File: src/rtl/wb_arbiter.sv
// Two-master Wishbone B4 pipelined arbiter with outstanding-ack tracking.
// Define WB_ARBITER_RR_EN for round-robin; default is fixed m0 priority.
module wb_arbiter #(
  parameter int WB_ADDR_BITS = 32,
  parameter int MAX_PENDING  = 4
) (
  input  logic                    i_wb_clk,
  input  logic                    i_wb_rst_n,
  input  logic                    i_m0_wb_cyc,
  input  logic                    i_m0_wb_stb,
  input  logic                    i_m0_wb_we,
  input  logic [WB_ADDR_BITS-1:0] i_m0_wb_addr,
  input  logic [31:0]             i_m0_wb_data,
  output logic [31:0]             o_m0_wb_data,
  output logic                    o_m0_wb_stall,
  output logic                    o_m0_wb_ack,
  input  logic                    i_m1_wb_cyc,
  input  logic                    i_m1_wb_stb,
  input  logic                    i_m1_wb_we,
  input  logic [WB_ADDR_BITS-1:0] i_m1_wb_addr,
  input  logic [31:0]             i_m1_wb_data,
  output logic [31:0]             o_m1_wb_data,
  output logic                    o_m1_wb_stall,
  output logic                    o_m1_wb_ack,
  output logic                    o_s_wb_cyc,
  output logic                    o_s_wb_stb,
  output logic                    o_s_wb_we,
  output logic [WB_ADDR_BITS-1:0] o_s_wb_addr,
  output logic [31:0]             o_s_wb_data,
  input  logic [31:0]             i_s_wb_data,
  input  logic                    i_s_wb_stall,
  input  logic                    i_s_wb_ack,
  output logic [1:0]              o_grant
);

  localparam int CW = $clog2(MAX_PENDING + 1);
  localparam logic [CW-1:0] MAXP = CW'(MAX_PENDING);

  typedef enum logic [1:0] {
    IDLE = 2'b00,
    GNT0 = 2'b01,
    GNT1 = 2'b10
  } state_t;

  state_t        state;
  state_t        state_nx;
  state_t        pick;
  logic [CW-1:0] pend;
  logic [CW-1:0] pend_nx;
  logic          full;
  logic          ack_v;
  logic          accept;
  logic          own_cyc;

  assign full   = (pend == MAXP);
  assign ack_v  = i_s_wb_ack && (pend != '0);
  assign accept = o_s_wb_stb && !i_s_wb_stall;

  assign o_m0_wb_data = i_s_wb_data;
  assign o_m1_wb_data = i_s_wb_data;
  assign o_grant      = state;

`ifdef WB_ARBITER_RR_EN
  logic last_m1;

  always_ff @(posedge i_wb_clk or negedge i_wb_rst_n) begin
    if (!i_wb_rst_n) begin
      last_m1 <= 1'b1;
    end else if (state_nx != state) begin
      if (state_nx == GNT0) last_m1 <= 1'b0;
      if (state_nx == GNT1) last_m1 <= 1'b1;
    end
  end

  assign pick = last_m1 ? GNT0 : GNT1;
`else
  assign pick = GNT0;
`endif

  always_ff @(posedge i_wb_clk or negedge i_wb_rst_n) begin
    if (!i_wb_rst_n) begin
      state <= IDLE;
      pend  <= '0;
    end else begin
      state <= state_nx;
      pend  <= pend_nx;
    end
  end

  always_comb begin
    state_nx = state;
    unique case (state)
      IDLE: begin
        if (i_m0_wb_cyc && i_m1_wb_cyc) state_nx = pick;
        else if (i_m0_wb_cyc)           state_nx = GNT0;
        else if (i_m1_wb_cyc)           state_nx = GNT1;
      end
      GNT0: begin
        if (!i_m0_wb_cyc)
          state_nx = i_m1_wb_cyc ? GNT1 : IDLE;
      end
      GNT1: begin
        if (!i_m1_wb_cyc)
          state_nx = i_m0_wb_cyc ? GNT0 : IDLE;
      end
      default: state_nx = IDLE;
    endcase
  end

  // Dropping cyc abandons the cycle: outstanding count is discarded.
  assign own_cyc = (state == GNT0 && i_m0_wb_cyc) ||
                   (state == GNT1 && i_m1_wb_cyc);

  always_comb begin
    pend_nx = pend;
    if (!own_cyc) begin
      pend_nx = '0;
    end else if (accept && !ack_v) begin
      pend_nx = pend + CW'(1);
    end else if (!accept && ack_v) begin
      pend_nx = pend - CW'(1);
    end
  end

  always_comb begin
    o_s_wb_cyc    = 1'b0;
    o_s_wb_stb    = 1'b0;
    o_s_wb_we     = 1'b0;
    o_s_wb_addr   = '0;
    o_s_wb_data   = '0;
    o_m0_wb_stall = 1'b1;
    o_m0_wb_ack   = 1'b0;
    o_m1_wb_stall = 1'b1;
    o_m1_wb_ack   = 1'b0;
    unique case (state)
      GNT0: begin
        o_s_wb_cyc    = i_m0_wb_cyc;
        o_s_wb_stb    = i_m0_wb_stb && !full;
        o_s_wb_we     = i_m0_wb_we;
        o_s_wb_addr   = i_m0_wb_addr;
        o_s_wb_data   = i_m0_wb_data;
        o_m0_wb_stall = i_s_wb_stall || full;
        o_m0_wb_ack   = ack_v;
      end
      GNT1: begin
        o_s_wb_cyc    = i_m1_wb_cyc;
        o_s_wb_stb    = i_m1_wb_stb && !full;
        o_s_wb_we     = i_m1_wb_we;
        o_s_wb_addr   = i_m1_wb_addr;
        o_s_wb_data   = i_m1_wb_data;
        o_m1_wb_stall = i_s_wb_stall || full;
        o_m1_wb_ack   = ack_v;
      end
      default: ;
    endcase
  end

endmodule

File: config.mk
export PLATFORM = asap7
export DESIGN_NAME = wb_arbiter
export DESIGN_NICKNAME = d
export VERILOG_FILES = /design/src/rtl/wb_arbiter.sv
export SDC_FILE = /design/constraint.sdc
export NUM_CORES = 1
export LEC_CHECK = 0
export BUFFER_PORTS_ARGS = -buffer_cell BUFx2_ASAP7_75t_R
export CORE_UTILIZATION = 28
export CORNER = BC
export DETAILED_ROUTE_END_ITERATION = 6
export PLACE_DENSITY = 0.85
export SETUP_SLACK_MARGIN = 10.0
export SLEW_MARGIN = 20
export SYNTH_ARGS = -nofsm -noshare
export SYNTH_HDL_FRONTEND = slang
export SYNTH_SLANG_ARGS = --single-unit
File: constraint.sdc
# times in ps, capacitances in fF
create_clock -name i_wb_clk -period 220 [get_ports i_wb_clk]
set_input_delay 11 -clock i_wb_clk [delete_from_list [all_inputs] [get_ports i_wb_clk]]
set_output_delay 11 -clock i_wb_clk [all_outputs]
set_load 10 [all_outputs]
==> run_summary.xml, run 1 <==
<?xml version="1.0" encoding="UTF-8"?>
<metrics>
  <group name="timing">
    <metric name="finalSetupViolations" unit="">0</metric>
    <metric name="postLayoutSetupSlackWorst" unit="ps">15.6</metric>
    <metric name="max_slew_margin" unit="">0.859</metric>
    <metric name="final_max_slew_viol_count" unit="">0</metric>
    <metric name="period_share" unit="">0.929</metric>
    <metric name="final.setup_skew" unit="ps">1.04</metric>
    <metric name="final.min_clock_period" unit="ps">204</metric>
    <metric name="fin_hold_ws" unit="ps">0.657</metric>
    <metric name="achievable-frequency" unit="GHz">4.89</metric>
    <metric name="timing.setup.tns" unit="ps">0</metric>
    <metric name="timing_worst_slew_pin_value" unit="ps">45.2</metric>
    <metric name="finalHoldViolations" unit="">0</metric>
    <metric name="rsz_0062_raised_after_global_routing" unit="">no</metric>
  </group>
  <group name="global_routing">
    <metric name="global_route.overflow_total" unit="">0</metric>
    <metric name="grt_first_pass_wirelength" unit="µm">1280</metric>
    <metric name="via_count_of_the_first_global_routing_pass" unit="">2481</metric>
    <metric name="gr-usage-all-layers" unit="">0.0916</metric>
    <metric name="pin_count_of_the_biggest_net_entering_global_routing" unit="">31</metric>
  </group>
  <group name="die">
    <metric name="fp-row-count" unit="">31</metric>
    <metric name="top_level_ports" unit="">307</metric>
    <metric name="core_area" unit="µm²">70.5</metric>
    <metric name="initial_standard_cell_utilization_of_the_core" unit="">0.287</metric>
    <metric name="die_width" unit="µm">10.5</metric>
    <metric name="die_height" unit="µm">10.5</metric>
    <metric name="design.die.area" unit="µm²">110</metric>
  </group>
  <group name="min_path">
    <metric name="hold-path-cell-count" unit="">2</metric>
    <metric name="min-delay-start" unit="">i_m0_wb_cyc</metric>
    <metric name="holdPathEnd" unit="">o_grant[0]</metric>
    <metric name="worst_hold_path_type" unit="">primary input to flip-flop</metric>
  </group>
  <group name="cts">
    <metric name="numCtsBuffers" unit="">3</metric>
    <metric name="clk_pin_slew_worst_paths" unit="ps">9</metric>
    <metric name="maximum_number_of_buffers_from_clock_root_to_sink" unit="">2</metric>
    <metric name="clock_network_latency_to_the_later_pin_of_the_worst_skew_pair" unit="ps">26</metric>
    <metric name="sinks_on_the_clock_net" unit="">5</metric>
    <metric name="clock_tree_from_tritoncts" unit="">built</metric>
    <metric name="root_buffer" unit="">BUFx2_ASAP7_75t_R</metric>
    <metric name="htree_num_levels" unit="">1</metric>
  </group>
  <group name="pwr">
    <metric name="clockPowerShare" unit="">0.090</metric>
    <metric name="power_frac_comb" unit="">0.848</metric>
    <metric name="leakage" unit="nW">17.8</metric>
    <metric name="pwr_density_cell" unit="nW/µm²">12400</metric>
    <metric name="power.internal" unit="mW">0.176</metric>
    <metric name="power.total" unit="mW">0.416</metric>
    <metric name="sequentialPowerShare" unit="">0.062</metric>
    <metric name="net-switching-power" unit="mW">0.240</metric>
    <metric name="switching_power_share_of_the_total" unit="">0.578</metric>
    <metric name="vdd_ir_drop_max" unit="mV">1.76</metric>
  </group>
  <group name="setup_path">
    <metric name="crit_arrival" unit="ps">193</metric>
    <metric name="worst_path_max_delay_cell" unit="">DFFASRHQNx1_ASAP7_75t_R</metric>
    <metric name="regToRegStartpoint" unit="">o_grant[1]</metric>
    <metric name="setup.worst_path.class" unit="">flip-flop to output port</metric>
    <metric name="worst-r2r-setup-slack" unit="ps">42</metric>
    <metric name="critPathLaunch" unit="">o_grant[0]</metric>
    <metric name="worstPathCellList" unit="">INVx4, AND2x4, BUFx3, AO22x1, BUFx2</metric>
    <metric name="critPathCaptureType" unit="">output port</metric>
    <metric name="cp_slowest_stage_delay" unit="ps">58</metric>
    <metric name="startpoint_class" unit="">flip-flop</metric>
    <metric name="required" unit="ps">209</metric>
    <metric name="worst_r2r_endpoint" unit="">pend[2]</metric>
    <metric name="worst_r2r_path_depth" unit="">6</metric>
    <metric name="critical_path.max_fanout" unit="">20</metric>
  </group>
  <group name="layout">
    <metric name="final_layout_size_suffix_gt1_frac" unit="">0.720</metric>
    <metric name="nNetsFinal" unit="">507</metric>
    <metric name="antenna-diode-count" unit="">0</metric>
    <metric name="instances_no_fill" unit="">398</metric>
    <metric name="syn2layout_area_growth" unit="%">65.1</metric>
    <metric name="most_common_cell_after_layout_fill_and_taps_aside" unit="">BUFx2_ASAP7_75t_R</metric>
    <metric name="layout.cells.most_common_list" unit="">BUFx2_ASAP7_75t_R (195), AO22x1_ASAP7_75t_R (67), BUFx3_ASAP7_75t_R (22)</metric>
  </group>
  <group name="synthesis">
    <metric name="synth.cell_area" unit="µm²">20.2</metric>
    <metric name="yosys.area_share.adder" unit="">0</metric>
    <metric name="synth_xor_area_frac" unit="">0.0159</metric>
    <metric name="ys_ff_latch" unit="">5</metric>
    <metric name="synth_area_per_cell" unit="µm²">0.107</metric>
    <metric name="combinational_family_with_the_most_area_after_synthesis" unit="">compound AO/OA/AOI/OAI gates</metric>
    <metric name="yosysWarningCount" unit="">1</metric>
    <metric name="synth_simple_gate_area_share" unit="">0.0750</metric>
    <metric name="synth_cells" unit="">189</metric>
    <metric name="synth_compound_area_frac" unit="">0.508</metric>
    <metric name="post_synth_num_cell_types" unit="">22</metric>
    <metric name="ys_seq_area_frac" unit="">0.0937</metric>
  </group>
  <group name="status">
    <metric name="run_status" unit="">complete, no violations</metric>
  </group>
  <group name="detailed_routing">
    <metric name="routedWlPerCell" unit="µm">2.20</metric>
    <metric name="drtAntennaViolNets" unit="">0</metric>
    <metric name="drt-initial-drc-count" unit="">46</metric>
    <metric name="route.vias.total" unit="">2569</metric>
    <metric name="final_wirelength" unit="µm">877</metric>
    <metric name="drt_first_pass_iters" unit="">2</metric>
    <metric name="drc" unit="">0</metric>
    <metric name="avg_vias_per_cell" unit="">6.45</metric>
  </group>
  <group name="placed_design">
    <metric name="placed_cells_incl_taps" unit="">391</metric>
    <metric name="detailedPlacementHpwl" unit="µm">781</metric>
    <metric name="io_buffers" unit="">210</metric>
    <metric name="finalWeightedCongestion" unit="">0.565</metric>
    <metric name="post-place-ws" unit="ps">30.1</metric>
  </group>
  <group name="flow_run">
    <metric name="max_cap_viol_count" unit="">0</metric>
  </group>
</metrics>
==> logic make-up after synthesis <==
group	count (synthesis)
and+or+nand+nor	16
other	1
AOI/OAI and AO/OA	79
DFF	5
buffers and inverters	86
xor gates and xnor gates	2
==> Yosys cell counts <==
library cell,number,share of area
BUFx2_ASAP7_75t_R,78,0.28
AO22x1_ASAP7_75t_R,67,0.43
AND2x2_ASAP7_75t_R,5,0.022
DFFASRHQNx1_ASAP7_75t_R,5,0.094
INVx1_ASAP7_75t_R,5,0.011
OA21x2_ASAP7_75t_R,5,0.025
NAND2x1_ASAP7_75t_R,4,0.017
OR4x1_ASAP7_75t_R,4,0.020
OA211x2_ASAP7_75t_R,3,0.017
AND2x4_ASAP7_75t_R,1,0.0072
AO211x2_ASAP7_75t_R,1,0.012
AOI21x1_ASAP7_75t_R,1,0.0058
BUFx3_ASAP7_75t_R,1,0.0043
INVx4_ASAP7_75t_R,1,0.0043
INVx5_ASAP7_75t_R,1,0.0050
NOR2x1_ASAP7_75t_R,1,0.0043
OAI21x1_ASAP7_75t_R,1,0.0058
OAI22x1_ASAP7_75t_R,1,0.0072
OR2x2_ASAP7_75t_R,1,0.0043
TIEHIx1_ASAP7_75t_R,1,0.0022
XNOR2x2_ASAP7_75t_R,1,0.0079
XOR2x2_ASAP7_75t_R,1,0.0079
==> worst max-delay path by stage <==
stage / to / slack [ps] / cells after the start
floorplan: o_s_wb_addr[0] / 26 / 5
global placement: o_s_wb_data[5] / 33 / 4
detailed placement: o_s_wb_data[5] / 30 / 4
CTS: o_s_wb_data[28] / 13 / 6
global route: o_s_wb_data[15] / 10 / 6
finish: o_s_wb_addr[27] / 16 / 5
==> worst max-delay path, delay by kind of cell, from the launching register on <==
family	cells	cell delay, ps
compound gates	1	17
buf+inv	3	62
flops	1	58
simple gates	1	24
==> power by group through the flow <==
| stage | Sequential [mW] | Clock [mW] | Combinational, mW |
|---|---|---|---|
| 5_1_grt | 0.0259 | 0.0387 | 0.363 |
| 6_report | 0.0258 | 0.0374 | 0.353 |
| 3_3_place_gp | 0.0271 | 0 | 0.343 |
| 3_5_place_dp | 0.0272 | 0 | 0.344 |
| 4_1_cts | 0.0258 | 0.0378 | 0.349 |
| 2_1_floorplan | 0.0270 | 0 | 0.339 |
==> per-stage QoR <==
stage / utilization / instance area (µm²)
2_1_floorplan: - / 20.4
3_3_place_gp: 0.460 / 32.4
3_5_place_dp: 0.460 / 32.4
4_1_cts: 0.469 / 33.1
5_1_grt: 0.474 / 33.4
6_report: 0.474 / 33.4
==> cell type report <==
class	count	area, µm²
Fill cell	362	37.1
Tap cell	62	1.81
Multi-Input combinational cell	97	12.2
Tie cell	5	0.219
Inverter	7	0.408
Timing Repair Buffer	218	16.6
Clock buffer	4	0.292
Sequential cell	5	1.90
==> registers in the layout, indices dropped and copies added (netlist names) <==
signal and flops:
o_grant 2, pend 3
==> per-layer routing <==
metal / GRT usage / routed length, µm
M5: 0.0447 / 90
M6: 0.0123 / 11
M4: 0.0588 / 154
M2: 0.183 / 287
M3: 0.159 / 334
M7: 0 / 0
==> what timing repair did <==
action | CTS | global route
setup endpoints to repair | 51 | 41
hold endpoints to repair | 5 | 0
setup buffers | 1 | 0
resized for setup | 1 | 22
hold buffers | 2 | 0
No activity file was read; power rests on OpenSTA's default activity.
==> inputs of run 2 (changes only) <==
--- a/config.mk
+++ b/config.mk
@@ -9,6 +9,7 @@
 export CORE_UTILIZATION = 28
 export CORNER = BC
 export DETAILED_ROUTE_END_ITERATION = 6
+export HOLD_SLACK_MARGIN = 15.0
 export PLACE_DENSITY = 0.85
 export SETUP_SLACK_MARGIN = 10.0
 export SLEW_MARGIN = 20
==> run_summary.xml, run 2 (same netlist as run 1, synthesis figures left out) <==
<?xml version="1.0" encoding="UTF-8"?>
<metrics>
  <group name="placed_design">
    <metric name="post-place-ws" unit="ps">30.1</metric>
    <metric name="placed_cells_incl_taps" unit="">391</metric>
    <metric name="detailedPlacementHpwl" unit="µm">781</metric>
    <metric name="finalWeightedCongestion" unit="">0.565</metric>
    <metric name="io_buffers" unit="">210</metric>
  </group>
  <group name="global_routing">
    <metric name="grt_first_pass_wirelength" unit="µm">1300</metric>
    <metric name="via_count_of_the_first_global_routing_pass" unit="">2516</metric>
    <metric name="pin_count_of_the_biggest_net_entering_global_routing" unit="">31</metric>
    <metric name="gr-usage-all-layers" unit="">0.0927</metric>
    <metric name="global_route.overflow_total" unit="">0</metric>
  </group>
  <group name="setup_path">
    <metric name="cp.buffers_inverters" unit="">3</metric>
    <metric name="critPathCaptureType" unit="">output port</metric>
    <metric name="cp_slowest_stage_delay" unit="ps">58</metric>
    <metric name="worstPathCellList" unit="">INVx4, AND2x4, BUFx3, AO22x1, BUFx2</metric>
    <metric name="setup.worst_path.class" unit="">flip-flop to output port</metric>
    <metric name="startpoint_class" unit="">flip-flop</metric>
    <metric name="critical-path-top-delay-family" unit="">buffers and inverters</metric>
    <metric name="crit_arrival" unit="ps">194</metric>
    <metric name="critical_path.max_fanout" unit="">20</metric>
    <metric name="required" unit="ps">209</metric>
    <metric name="worst_path_max_delay_cell" unit="">DFFASRHQNx1_ASAP7_75t_R</metric>
    <metric name="critPathLaunch" unit="">o_grant[0]</metric>
    <metric name="regToRegStartpoint" unit="">pend[0]</metric>
  </group>
  <group name="cts">
    <metric name="sinks_on_the_clock_net" unit="">5</metric>
    <metric name="htree_num_levels" unit="">1</metric>
    <metric name="numCtsBuffers" unit="">3</metric>
    <metric name="clock_tree_from_tritoncts" unit="">built</metric>
    <metric name="clk_pin_slew_worst_paths" unit="ps">9</metric>
    <metric name="root_buffer" unit="">BUFx2_ASAP7_75t_R</metric>
    <metric name="maximum_number_of_buffers_from_clock_root_to_sink" unit="">2</metric>
    <metric name="clock_network_latency_to_the_later_pin_of_the_worst_skew_pair" unit="ps">26</metric>
  </group>
  <group name="timing">
    <metric name="achievable-frequency" unit="GHz">4.89</metric>
    <metric name="postLayoutSetupSlackWorst" unit="ps">15.4</metric>
    <metric name="final.setup_skew" unit="ps">1.05</metric>
    <metric name="final.min_clock_period" unit="ps">205</metric>
    <metric name="period_share" unit="">0.930</metric>
    <metric name="max_slew_margin" unit="">0.859</metric>
    <metric name="timing_worst_slew_pin_value" unit="ps">45.1</metric>
    <metric name="final_max_slew_viol_count" unit="">0</metric>
    <metric name="finalSetupViolations" unit="">0</metric>
    <metric name="timing.setup.tns" unit="ps">0</metric>
    <metric name="rsz_0062_raised_after_global_routing" unit="">no</metric>
    <metric name="finalHoldViolations" unit="">0</metric>
  </group>
  <group name="layout">
    <metric name="final_layout_size_suffix_gt1_frac" unit="">0.725</metric>
    <metric name="most_common_cell_after_layout_fill_and_taps_aside" unit="">BUFx2_ASAP7_75t_R</metric>
    <metric name="final.fill_count" unit="">355</metric>
    <metric name="regMostFlops" unit="">pend</metric>
    <metric name="syn2layout_area_growth" unit="%">67.3</metric>
    <metric name="instances_no_fill" unit="">404</metric>
    <metric name="largest_register_ff_count" unit="">3</metric>
    <metric name="final_core_util" unit="">0.480</metric>
    <metric name="layout.cells.most_common_list" unit="">BUFx2_ASAP7_75t_R (201), AO22x1_ASAP7_75t_R (67), BUFx3_ASAP7_75t_R (22)</metric>
    <metric name="antenna-diode-count" unit="">0</metric>
    <metric name="nNetsFinal" unit="">513</metric>
  </group>
  <group name="die">
    <metric name="fp-row-count" unit="">31</metric>
    <metric name="core_area" unit="µm²">70.5</metric>
    <metric name="die_width" unit="µm">10.5</metric>
    <metric name="top_level_ports" unit="">307</metric>
    <metric name="die_height" unit="µm">10.5</metric>
    <metric name="initial_standard_cell_utilization_of_the_core" unit="">0.287</metric>
    <metric name="design.die.area" unit="µm²">110</metric>
  </group>
  <group name="detailed_routing">
    <metric name="wl_m4" unit="µm">150</metric>
    <metric name="final_wirelength" unit="µm">887</metric>
    <metric name="avg_vias_per_cell" unit="">6.37</metric>
    <metric name="drtAntennaViolNets" unit="">0</metric>
    <metric name="routedWlPerCell" unit="µm">2.20</metric>
    <metric name="route.vias.total" unit="">2575</metric>
    <metric name="drt_first_pass_iters" unit="">3</metric>
    <metric name="drt-initial-drc-count" unit="">46</metric>
    <metric name="detail_route.wirelength.m2" unit="µm">291</metric>
    <metric name="wl_m3" unit="µm">341</metric>
    <metric name="drc" unit="">0</metric>
  </group>
  <group name="status">
    <metric name="run_status" unit="">complete, no violations</metric>
  </group>
  <group name="pwr">
    <metric name="power_frac_comb" unit="">0.848</metric>
    <metric name="net-switching-power" unit="mW">0.241</metric>
    <metric name="pwr_density_cell" unit="nW/µm²">12400</metric>
    <metric name="power.total" unit="mW">0.419</metric>
    <metric name="switching_power_share_of_the_total" unit="">0.576</metric>
    <metric name="vdd_ir_drop_max" unit="mV">1.76</metric>
    <metric name="leakage" unit="nW">18.1</metric>
    <metric name="power.internal" unit="mW">0.177</metric>
    <metric name="sequentialPowerShare" unit="">0.062</metric>
    <metric name="clockPowerShare" unit="">0.090</metric>
  </group>
  <group name="min_path">
    <metric name="min-delay-start" unit="">i_s_wb_data[13]</metric>
    <metric name="worst_hold_path_type" unit="">primary input to output port</metric>
  </group>
  <group name="flow_run">
    <metric name="max_cap_viol_count" unit="">0</metric>
  </group>
</metrics>
## run 2: cell count changes in the layout (fill, tap and decap cells not counted)
cell	previous run	this run
BUFx2_ASAP7_75t_R	195	201
## run 2: repair_timing
item,CTS,global route
endpoints found under the hold margin,7,0
hold buffers,8,0
setup buffers,1,0
setup endpoints to repair,51,41
gates resized for setup,1,22
## run 2: per-stage QoR
step	hold slack [ps]	cell area, µm²
after floorplan	-5.90	20.4
final	22.3	33.8
after global routing	22.3	33.8
after detailed placement	12.1	32.4
after CTS	22.3	33.5
after global placement	11.0	32.4
## run 2: cell type report
type | count | area [µm²] | share of cell area
Timing Repair Buffer | 224 | 17.0 | 0.503
Multi-Input combinational cell | 97 | 12.2 | 0.360
Sequential cell | 5 | 1.90 | 0.0560
Tap cell | 62 | 1.81 | 0.0534
Inverter | 7 | 0.408 | 0.0121
Clock buffer | 4 | 0.292 | 0.00862
Tie cell | 5 | 0.219 | 0.00647
## run 2: path summary, 6_finish.rpt
kind                                         end  slack [ps]  cells past startpoint
worst max-delay path             o_s_wb_addr[27]          15                      5
worst min-delay path            o_m0_wb_data[13]          22                      0
worst max register to register           pend[0]          42                      5
worst min register to register           pend[2]          68                      2
max in group asynchronous                pend[2]         183                      5
min in group asynchronous                pend[0]          25                      5
## run 2: power groups by stage
stage          registers, mW  logic (mW)  clock network (mW)
5_1_grt               0.0259       0.365              0.0387
3_3_place_gp          0.0271       0.343                   0
6_report              0.0258       0.355              0.0377
4_1_cts               0.0258       0.351              0.0378
3_5_place_dp          0.0272       0.344                   0
2_1_floorplan         0.0270       0.339                   0
## run 2: routing by layer
metal	vias to the layer above	global-route usage	share of wire
M3	270	0.163	0.38
M7	-	0	0
M6	0	0.0123	0.012
M5	30	0.0459	0.10
M1	939	-	-
M4	180	0.0580	0.17
M2	1156	0.184	0.33
## run 2: worst reg2reg max path, delay by kind of cell (launching register included)
kind,cells,stage delay (ps)
and+or+nand+nor,2,40
AOI/OAI and AO/OA,1,26
DFF,1,53
xor gates and xnor gates,2,47
